--- config.mk ---
export PLATFORM = asap7
export DESIGN_NAME = karatsuba_mult_16_seq
export DESIGN_NICKNAME = d
export VERILOG_FILES = /design/src/rtl/kmul_pkg.sv /design/src/rtl/karatsuba_mult_8.sv /design/src/rtl/karatsuba_mult_16_seq.sv
export SDC_FILE = /design/constraint.sdc
export NUM_CORES = 1
export LEC_CHECK = 0
export BUFFER_PORTS_ARGS = -buffer_cell BUFx2_ASAP7_75t_R
export CORE_UTILIZATION = 42
export CORNER = TC
export CTS_CLUSTER_DIAMETER = 50
export DETAILED_ROUTE_END_ITERATION = 8
export SYNTH_ARGS = -nofsm -noshare
export SYNTH_HDL_FRONTEND = slang
export SYNTH_SLANG_ARGS = --single-unit
--- constraint.sdc ---
# times in ps, capacitances in fF
create_clock -name clk -period 3330 [get_ports clk]
set_input_delay 166.5 -clock clk [delete_from_list [all_inputs] [get_ports clk]]
set_output_delay 166.5 -clock clk [all_outputs]
set_load 5 [all_outputs]
--- src/rtl/kmul_pkg.sv ---
// Shared types and constants for the sequential 16x16 Karatsuba multiplier.
// Holds the FSM state enum, step width, operand widths and per-step operand/shift selection.
package kmul_pkg;

    localparam int unsigned HALF_W = 8;
    localparam int unsigned OPW    = 16;
    localparam int unsigned PRODW  = 32;
    localparam int unsigned STEPW  = 2;
    localparam int unsigned NSTEPS = 4;

    typedef enum logic [1:0] {
        IDLE,
        MUL,
        DONE
    } state_t;

    typedef logic [STEPW-1:0] step_t;

    function automatic logic [4:0] step_shift(input step_t s);
        case (s)
            2'd0:       return 5'd0;
            2'd1, 2'd2: return 5'd8;
            default:    return 5'd16;
        endcase
    endfunction

    // Step bit 0 picks the upper x half, step bit 1 the upper y half.
    function automatic logic [HALF_W-1:0] x_half(input step_t s, input logic [OPW-1:0] v);
        return s[0] ? v[OPW-1:HALF_W] : v[HALF_W-1:0];
    endfunction

    function automatic logic [HALF_W-1:0] y_half(input step_t s, input logic [OPW-1:0] v);
        return s[1] ? v[OPW-1:HALF_W] : v[HALF_W-1:0];
    endfunction

endpackage

--- src/rtl/karatsuba_mult_8.sv ---
// Combinational 8x8 unsigned Karatsuba multiplier built from three 4-bit-half products.
module karatsuba_mult_8 (
    input  logic [7:0]  a,
    input  logic [7:0]  b,
    output logic [15:0] p
);

    logic [3:0] ah, al, bh, bl;
    logic [4:0] as, bs;
    logic [7:0] z0, z2;
    logic [9:0] zm, z1;

    always_comb begin
        ah = a[7:4];
        al = a[3:0];
        bh = b[7:4];
        bl = b[3:0];
        as = {1'b0, ah} + {1'b0, al};
        bs = {1'b0, bh} + {1'b0, bl};
        z0 = {4'b0, al} * {4'b0, bl};
        z2 = {4'b0, ah} * {4'b0, bh};
        zm = {5'b0, as} * {5'b0, bs};
        // Cross term ah*bl + al*bh recovered from the sum product.
        z1 = zm - {2'b0, z0} - {2'b0, z2};
        p  = {z2, z0} + {2'b0, z1, 4'b0};
    end

endmodule

--- src/rtl/karatsuba_mult_16_seq.sv ---
// Sequential 16x16 unsigned multiplier sharing one karatsuba_mult_8 across four partial-product steps.
// Optional KMUL_SEQ_PERF_CNT_EN adds perf_ops/perf_cycles counters.
module karatsuba_mult_16_seq
    import kmul_pkg::*;
#(
    parameter int unsigned SKIP_ZERO = 0
) (
    input  logic             clk,
    input  logic             rst,
    input  logic             in_valid,
    output logic             in_ready,
    input  logic [OPW-1:0]   x,
    input  logic [OPW-1:0]   y,
    output logic             out_valid,
    input  logic             out_ready,
    output logic [PRODW-1:0] out,
    output logic             busy
`ifdef KMUL_SEQ_PERF_CNT_EN
   ,output logic [PRODW-1:0] perf_ops,
    output logic [PRODW-1:0] perf_cycles
`endif
);

    state_t            state_q, state_d;
    step_t             step_q, step_d;
    logic [OPW-1:0]    xr_q, xr_d, yr_q, yr_d;
    logic [PRODW-1:0]  acc_q, acc_d, out_q, out_d;
    logic [HALF_W-1:0] mul_a, mul_b;
    logic [2*HALF_W-1:0] mul_p;
    logic [PRODW-1:0]  acc_sum;
    logic              has_next;
    step_t             next_step, cand;

    karatsuba_mult_8 u_mul (
        .a (mul_a),
        .b (mul_b),
        .p (mul_p)
    );

    always_comb begin
        mul_a   = x_half(step_q, xr_q);
        mul_b   = y_half(step_q, yr_q);
        acc_sum = acc_q + (PRODW'(mul_p) << step_shift(step_q));
    end

    // First later step to execute; with SKIP_ZERO, steps with a zero operand half are passed over.
    always_comb begin
        has_next  = 1'b0;
        next_step = step_q;
        cand      = step_q;
        for (int unsigned i = 1; i < NSTEPS; i++) begin
            cand = step_t'(i);
            if (!has_next && cand > step_q &&
                (SKIP_ZERO == 0 ||
                 (x_half(cand, xr_q) != '0 && y_half(cand, yr_q) != '0))) begin
                has_next  = 1'b1;
                next_step = cand;
            end
        end
    end

    always_comb begin
        state_d = state_q;
        step_d  = step_q;
        xr_d    = xr_q;
        yr_d    = yr_q;
        acc_d   = acc_q;
        out_d   = out_q;
        case (state_q)
            IDLE: begin
                if (in_valid) begin
                    xr_d    = x;
                    yr_d    = y;
                    acc_d   = '0;
                    step_d  = '0;
                    state_d = MUL;
                end
            end
            MUL: begin
                acc_d = acc_sum;
                if (has_next) begin
                    step_d = next_step;
                end else begin
                    out_d   = acc_sum;
                    state_d = DONE;
                end
            end
            DONE: begin
                if (out_ready) state_d = IDLE;
            end
            default: state_d = IDLE;
        endcase
    end

    always_comb begin
        in_ready  = (state_q == IDLE);
        out_valid = (state_q == DONE);
        busy      = (state_q != IDLE);
        out       = out_q;
    end

    always_ff @(posedge clk) begin
        if (rst) begin
            state_q <= IDLE;
            step_q  <= '0;
            xr_q    <= '0;
            yr_q    <= '0;
            acc_q   <= '0;
            out_q   <= '0;
        end else begin
            state_q <= state_d;
            step_q  <= step_d;
            xr_q    <= xr_d;
            yr_q    <= yr_d;
            acc_q   <= acc_d;
            out_q   <= out_d;
        end
    end

`ifdef KMUL_SEQ_PERF_CNT_EN
    logic [PRODW-1:0] ops_q, ops_d, cyc_q, cyc_d;

    always_comb begin
        ops_d = ops_q;
        cyc_d = cyc_q;
        if (out_valid && out_ready) ops_d = ops_q + 1'b1;
        if (busy)                   cyc_d = cyc_q + 1'b1;
        perf_ops    = ops_q;
        perf_cycles = cyc_q;
    end

    always_ff @(posedge clk) begin
        if (rst) begin
            ops_q <= '0;
            cyc_q <= '0;
        end else begin
            ops_q <= ops_d;
            cyc_q <= cyc_d;
        end
    end
`endif

endmodule

==> impl_metrics.json, run 1 <==
{
  "seq_area_frac_synth_pct": 20.3,
  "final_common_cell": "INVx1",
  "maxCapViolCount": 0,
  "postCtsSetupBuffers": 0,
  "die_y_um": 20.5,
  "routed_wl_mm": 3.09,
  "clk_pin_slew_worst_paths_ps": 29,
  "drtAntennaViolNets": 0,
  "cts.htree.levels": 3,
  "final-max-slew-violation-count": 0,
  "n_antenna_cell": 0,
  "grt.overflow.total": 0,
  "yosys.area_share.simple_pct": 26.1,
  "worst_slew_pin_slew_ps": 285,
  "layout_worst_path_cycle_share_pct": 51.8,
  "ios": 71,
  "hold_viol": 0,
  "tns_ps": 0,
  "dpl_cell_area_um2": 148,
  "rsz0062_at_grt": "false",
  "rows": 68,
  "start_util_pct": 42.4,
  "wl_per_cell_um": 2.30,
  "synth_xor_area_share_pct": 10.0,
  "syn_inst": 1175,
  "synth_nets": 1262,
  "gp_congestion": 0.615,
  "outcome": "completed",
  "postCtsHoldBufs": 0,
  "nFillCells": 1713,
  "synth_warnings": 1,
  "drt-vias-per-instance": 7.61,
  "cts_made_buffers": 9,
  "port_buffers": 70,
  "skew_ps": 5.83,
  "final_cell_mix": "INVx1, AND2x2, DFFHQNx1",
  "fin_crit_ps": 1726,
  "placed_cells_incl_taps": 1329,
  "max_stage_delay_ps": 120,
  "crit_buf_inv": 10,
  "area_growth_pct": 4.93,
  "grt_pass1_vias": 9297,
  "crit_slowest_cell": "FAx1",
  "final_cells": 1345,
  "clock_tree.root_cell": "BUFx4",
  "cts_resized": 0,
  "grt_max_degree": 82,
  "vias": 10238,
  "arrival_ps": 1793,
  "die_area_um2": 419,
  "synth_comb_area_leader": "simple AND/OR/NAND/NOR gates",
  "async_flop_share_pct": 0,
  "design_area_um2": 150,
  "route.detailed.drc": 0,
  "synth.avg_cell_area_um2": 0.122,
  "drt_iter0_drc": 200,
  "end_kind": "flip-flop",
  "synth_cell_type_count": 50,
  "cts_tree": "done",
  "worstSetupPathType": "reg2reg",
  "min_path_type": "reg2reg",
  "path_delay_family": "adder cells",
  "syn_area_um2": 143,
  "grt_pass1_wl_mm": 4.88,
  "cp_common_cell": "FAx1",
  "grt_use_total_pct": 9.14,
  "synth_fa_ha_area_share_pct": 9.73,
  "drtPass1Iterations": 3,
  "clock_path_buffers": 2,
  "synthFlopType": "DFFHQNx1",
  "timing.slew.headroom_pct": 11.0,
  "clkSinkCount": 100,
  "coreArea_um2": 338,
  "critPathRequiredTime_ps": 3397,
  "setup_viol": 0,
  "synth-compound-area-share_pct": 25.9,
  "drive_gt1_share_pct": 40.1,
  "insertion_delay_ps": 70,
  "critPathMaxFanout": 19,
  "dp_hpwl_mm": 2.48,
  "cp-start-kind": "flip-flop",
  "fmax_mhz": 579,
  "die_w_um": 20.5,
  "ys_ff_latch": 100,
  "layout.nets": 1291
}
==> logic make-up (layout without fill, tap and decap cells) <==
| kind of cell | after synthesis | count (layout) |
|---|---|---|
| xor+xnor | 89 | 89 |
| flops | 100 | 100 |
| buf+inv | 209 | 243 |
| simple gates | 403 | 403 |
| fa+ha+maj | 78 | 78 |
| compound gates | 296 | 296 |
==> worst register-to-register path: cells and delay by family, from the launching register on <==
| kind | cells | stage delay, ps |
|---|---|---|
| AOI/OAI and AO/OA | 12 | 423 |
| and+or+nand+nor | 3 | 73 |
| adders and majority gates | 13 | 778 |
| buffers and inverters | 10 | 334 |
| DFF | 1 | 118 |
==> cell type report <==
class / instances / area [µm²] / share of cell area, %
Tap cell: 136 / 3.97 / 2.64
Clock inverter: 1 / 0.0729 / 0.0485
Clock buffer: 15 / 2.03 / 1.35
Inverter: 152 / 6.78 / 4.51
Timing Repair Buffer: 75 / 5.54 / 3.68
Multi-Input combinational cell: 866 / 103 / 68.4
Sequential cell: 100 / 29.2 / 19.4
==> routing by layer <==
metal	share of wire (%)	wire length [µm]	track usage, %
M2	40	1250	20.9
M3	52	1600	19.6
M4	6.7	208	2.37
M5	1.1	34	1.19
M6	0.097	3	0
M7	0	0	0
==> worst paths after layout <==
check | startpoint | to | slack (ps) | cells after the start
max reg2reg | step_q[0]$_SDFFE_PP0P_ | out[29]$_SDFFE_PP0P_ | 1604 | 38
min | out[18]$_SDFFE_PP0P_ | out[18]$_SDFFE_PP0P_ | 59 | 1
min reg2reg | out[18]$_SDFFE_PP0P_ | out[18]$_SDFFE_PP0P_ | 59 | 1
max | step_q[0]$_SDFFE_PP0P_ | out[29]$_SDFFE_PP0P_ | 1604 | 38
==> cells in the mapped netlist (9+ instances only) <==
master	number	area share [%]
INVx1	147	4.5
AND2x2	102	6.2
DFFHQNx1	100	20
NAND2x1	96	5.9
OA211x2	68	5.5
XNOR2x2	59	6.6
FAx1	51	7.3
AO21x1	50	3.1
BUFx2	50	2.5
NOR2x1	47	2.9
AND3x1	43	2.6
OR3x1	38	2.3
OA21x2	35	2.5
OR2x2	31	1.9
MAJx2	27	2.5
XOR2x2	26	2.9
AOI21x1	24	2.0
AO32x1	22	1.8
OAI22x1	14	1.4
AO221x1	12	1.2
OAI21x1	12	0.98
AND4x1	10	0.71
AO22x1	10	0.92
OA31x2	10	1.5
NAND3x1	9	1.0
NOR3x1	9	1.0
==> stage by stage <==
| stage | hold slack (ps) | worst slack (ps) | utilization, % |
|---|---|---|---|
| after floorplan | 56.3 | 1847 | - |
| after global placement | 58.7 | 1643 | 43.9 |
| after detailed placement | 59.6 | 1608 | 43.9 |
| after CTS | 59.0 | 1603 | 44.5 |
| after global routing | 61.1 | 1524 | 44.5 |
| final | 58.9 | 1604 | 44.5 |
==> registers in the layout, indices dropped and copies added, names as in the netlist <==
name	cells
state_q	2
step_q	2
out	32
xr_q	16
yr_q	16
acc_q	32
Power of run 1 is left out: the tool's default activity adds up to more than one toggle a clock period on the data nets, which glitch-free logic cannot reach.
==> run 2, diff against run 1 <==
- clock period: 3330 -> 1434 ps (I/O delays scaled with it)
==> impl_metrics.json, run 2 (same netlist as run 1, synthesis figures left out) <==
{
  "skew_ps": 5.41,
  "arrival_ps": 1428,
  "gp_congestion": 0.613,
  "final-max-slew-violation-count": 0,
  "worstSetupPathType": "reg2reg",
  "drtAntennaViolNets": 0,
  "area_growth_pct": 7.85,
  "crit_slowest_cell": "DFFHQNx2",
  "tns_ps": 0,
  "clkSinkCount": 100,
  "placed_cells_incl_taps": 1355,
  "clock_tree.root_cell": "BUFx4",
  "dp_hpwl_mm": 2.50,
  "critPathMaxFanout": 13,
  "grt_pass1_wl_mm": 4.88,
  "coreArea_um2": 338,
  "routed_wl_mm": 3.13,
  "rsz0062_at_grt": "false",
  "final_common_cell": "INVx1",
  "timing.slew.headroom_pct": 24.2,
  "start_util_pct": 42.4,
  "final_cell_mix": "INVx1, AND2x2, DFFHQNx1",
  "wl_per_cell_um": 2.24,
  "fmax_mhz": 729,
  "postCtsHoldBufs": 0,
  "layout_worst_path_cycle_share_pct": 95.7,
  "grt.overflow.total": 0,
  "drtPass1Iterations": 4,
  "grt_max_degree": 81,
  "max_stage_delay_ps": 82,
  "cts_made_buffers": 9,
  "cts_tree": "done",
  "layout.nets": 1339,
  "vias": 10317,
  "drt-vias-per-instance": 7.41,
  "route.detailed.drc": 0,
  "post-place-ws_ps": -20.8,
  "fin_crit_ps": 1372,
  "drive_gt1_share_pct": 42.7,
  "clk_pin_slew_worst_paths_ps": 31,
  "clock_path_buffers": 2,
  "end_kind": "flip-flop",
  "die_w_um": 20.5,
  "critPathRequiredTime_ps": 1490,
  "grt_pass1_vias": 9434,
  "worst_slew_pin_slew_ps": 243,
  "cts.htree.levels": 3,
  "grt_use_total_pct": 9.18,
  "die_y_um": 20.5,
  "min_path_type": "in2reg",
  "die_area_um2": 419,
  "cp_common_cell": "FAx1",
  "drt_iter0_drc": 233,
  "rows": 68,
  "maxCapViolCount": 0,
  "cp-start-kind": "flip-flop",
  "final_cells": 1393,
  "nFillCells": 1775,
  "n_antenna_cell": 0,
  "setup_ws_ps": 61.8,
  "outcome": "completed",
  "ios": 71,
  "hold_viol": 0,
  "setup_viol": 0,
  "insertion_delay_ps": 70,
  "port_buffers": 70
}
==> run 2: cell types whose count changed in the layout (fill, tap and decap cells not counted), moves of 2 or more <==
cell     before  now
INVx2         5    3
NAND2x2       0    2
INVx4         0    2
NAND2x1      96   94
INVx6         0    2
BUFx4f        4    0
BUFx3         5   52
==> run 2: per-layer routing <==
| layer | up-vias | GRT usage [%] | wire (µm) |
|---|---|---|---|
| M1 | 4055 | - | - |
| M2 | 5812 | 20.5 | 1210 |
| M3 | 412 | 20.3 | 1670 |
| M4 | 38 | 1.94 | 206 |
| M5 | 0 | 1.29 | 36 |
| M6 | 0 | 0 | 0 |
| M7 | - | 0 | 0 |
==> run 2: worst paths after layout <==
check	from	cells after the start	slack, ps	to
setup reg to reg	step_q[1]$_SDFFE_PP0P_	41	62	out[27]$_SDFFE_PP0P_
hold reg to reg	out[18]$_SDFFE_PP0P_	1	58	out[18]$_SDFFE_PP0P_
setup / recovery	step_q[1]$_SDFFE_PP0P_	41	62	out[27]$_SDFFE_PP0P_
hold / removal	out_ready	3	24	state_q[1]$_SDFFE_PP0P_
==> run 2: worst max-delay path, delay by kind of cell (launching register included) <==
| family | cells | cell delay, ps |
|---|---|---|
| adders and majority gates | 12 | 479 |
| AOI/OAI and AO/OA | 9 | 267 |
| xor gates and xnor gates | 6 | 215 |
| buffers and inverters | 10 | 215 |
| and+or+nand+nor | 4 | 91 |
| DFF | 1 | 82 |
==> run 2: area by class of cell <==
class / instances / area, µm² / share of cell area, %
multi-input combinational: 866 / 103 / 66.6
sequential: 100 / 29.2 / 18.9
timing repair buffer: 123 / 9.80 / 6.34
inverter: 152 / 6.91 / 4.47
tap: 136 / 3.97 / 2.57
clock buffer: 12 / 1.40 / 0.905
clock inverter: 4 / 0.365 / 0.236
==> run 2: through the flow <==
step                hold slack, ps  utilization (%)  area, µm²
finish                        24.3             45.7        155
global route                  17.9             45.7        155
CTS                           20.2             45.2        153
floorplan                     56.3                -        144
detailed placement            59.9             44.6        151
global placement              58.6             44.6        151
==> run 2: timing repair <==
| item | in CTS | in global routing |
|---|---|---|
| setup endpoints to repair | 12 | 15 |
| gates resized for setup | 0 | 3 |
| setup buffers | 3 | 19 |
| pin swaps | 2 | 15 |
Power of run 2 is left out for the same reason.
==> run 3, diff against run 2 <==
==> constraint.sdc (replaced) <==
# times in ps, capacitances in fF
create_clock -name clk -period 1500 [get_ports clk]
set_input_delay 225 -clock clk [delete_from_list [all_inputs] [get_ports clk]]
set_output_delay 225 -clock clk [all_outputs]
set_load 5 [all_outputs]
==> impl_metrics.json, run 3 (same netlist as run 1, synthesis figures left out) <==
{
  "port_buffers": 70,
  "critPathMaxFanout": 8,
  "wl_per_cell_um": 2.27,
  "clk_pin_slew_worst_paths_ps": 28,
  "die_w_um": 20.5,
  "grt.overflow.total": 0,
  "postCtsHoldBufs": 0,
  "clkSinkCount": 100,
  "layout.nets": 1317,
  "end_kind": "flip-flop",
  "grt_pass1_vias": 9418,
  "layout_worst_path_cycle_share_pct": 95.8,
  "drt-vias-per-instance": 7.55,
  "die_y_um": 20.5,
  "drtPass1Iterations": 4,
  "worstSetupPathType": "reg2reg",
  "wl_m2_mm": 1.23,
  "outcome": "completed",
  "rows": 68,
  "ios": 71,
  "nFillCells": 1740,
  "cts.htree.levels": 3,
  "arrival_ps": 1495,
  "min_path_type": "reg2reg",
  "cp-start-kind": "flip-flop",
  "grt_use_total_pct": 9.15,
  "reg2reg_slack_ps": 63,
  "path_depth": 42,
  "area_growth_pct": 6.57,
  "final_cell_mix": "INVx1, AND2x2, DFFHQNx1",
  "whs_ps": 58.9,
  "detailroute.wirelength.m3_mm": 1.62,
  "final-max-slew-violation-count": 0,
  "maxCapViolCount": 0,
  "grt_pass1_wl_mm": 4.88,
  "min_path_cells": 1,
  "hold_viol": 0,
  "critPathRequiredTime_ps": 1558,
  "drive_gt1_share_pct": 41.5,
  "clock_path_buffers": 2,
  "die_area_um2": 419,
  "vias": 10356,
  "cts_made_buffers": 9,
  "reg2reg_depth": 42,
  "insertion_delay_ps": 69,
  "cts_tree": "done",
  "multiInputGateArea_um2": 103,
  "setup_viol": 0,
  "n_antenna_cell": 0,
  "max_stage_delay_ps": 81,
  "seqCellArea_um2": 29.2,
  "timing.slew.headroom_pct": 16.2,
  "final_common_cell": "INVx1",
  "fmax_mhz": 696,
  "worst_slew_pin_slew_ps": 268,
  "routed_wl_mm": 3.11,
  "crit_slowest_cell": "DFFHQNx2",
  "crit_buf_inv": 13,
  "start_util_pct": 42.4,
  "drtAntennaViolNets": 0,
  "drt_iter0_drc": 190,
  "grt_max_degree": 79,
  "clock_tree.root_cell": "BUFx4",
  "wl_m4_um": 214,
  "skew_ps": 4.77,
  "fin_crit_ps": 1437,
  "route.detailed.drc": 0,
  "coreArea_um2": 338,
  "path_delay_family": "adder cells",
  "cp_common_cell": "FAx1",
  "gp_congestion": 0.612,
  "dp_hpwl_mm": 2.50
}
## run 3: changes by cell type in the layout (fill, tap and decap cells not counted), moves of 2 or more
cell | previous run | this run
BUFx3 | 52 | 31
BUFx4f | 0 | 2
NAND2x2 | 2 | 0
INVx6 | 2 | 0
INVx2 | 3 | 5
NAND2x1 | 94 | 96
INVx4 | 2 | 0
## run 3: timing repair
item	CTS	global route
endpoints found under the setup margin	0	16
endpoints found under the hold margin	0	0
resized for setup	0	2
setup buffers	0	10
## run 3: worst reg2reg max path, delay by kind of cell, from the launching register on
family	cells	stage delay [ps]
flip-flops	1	81
AO/OA/AOI/OAI	9	261
buffers and inverters	13	277
AND/OR/NAND/NOR	3	81
adder cells (fa/ha/maj)	13	591
XOR/XNOR	4	137
## run 3: cell type report
type	instances	share of cell area (%)
Multi-Input combinational cell	866	67.4
Clock buffer	15	1.36
Inverter	152	4.44
Clock inverter	1	0.0477
Timing Repair Buffer	101	5.12
Tap cell	136	2.60
Sequential cell	100	19.1
## run 3: per-stage QoR
stage	utilization, %	cell area (µm²)	TNS (ps)	std cells	worst slack, ps
2_1_floorplan	-	143	0	1175	17.3
3_3_place_gp	44.3	150	0	1345	45.4
3_5_place_dp	44.3	150	0	1345	14.7
4_1_cts	44.9	152	0	1361	15.8
5_1_grt	45.2	153	-4.65	1371	-3.32
6_report	45.2	153	0	1371	63.4
## run 3: path summary, 6_finish.rpt
kind                     endpoint                   start
max          out[27]$_SDFFE_PP0P_  step_q[0]$_SDFFE_PP0P_
min          out[18]$_SDFFE_PP0P_    out[18]$_SDFFE_PP0P_
max reg2reg  out[27]$_SDFFE_PP0P_  step_q[0]$_SDFFE_PP0P_
min reg2reg  out[18]$_SDFFE_PP0P_    out[18]$_SDFFE_PP0P_
## run 3: metal layers
layer | track usage (%) | part of all wire (%)
M7 | 0 | 0
M6 | 0 | 0
M5 | 1.47 | 1.4
M4 | 2.07 | 6.9
M3 | 19.6 | 52
M2 | 21.0 | 39
Power of run 3 is left out for the same reason.
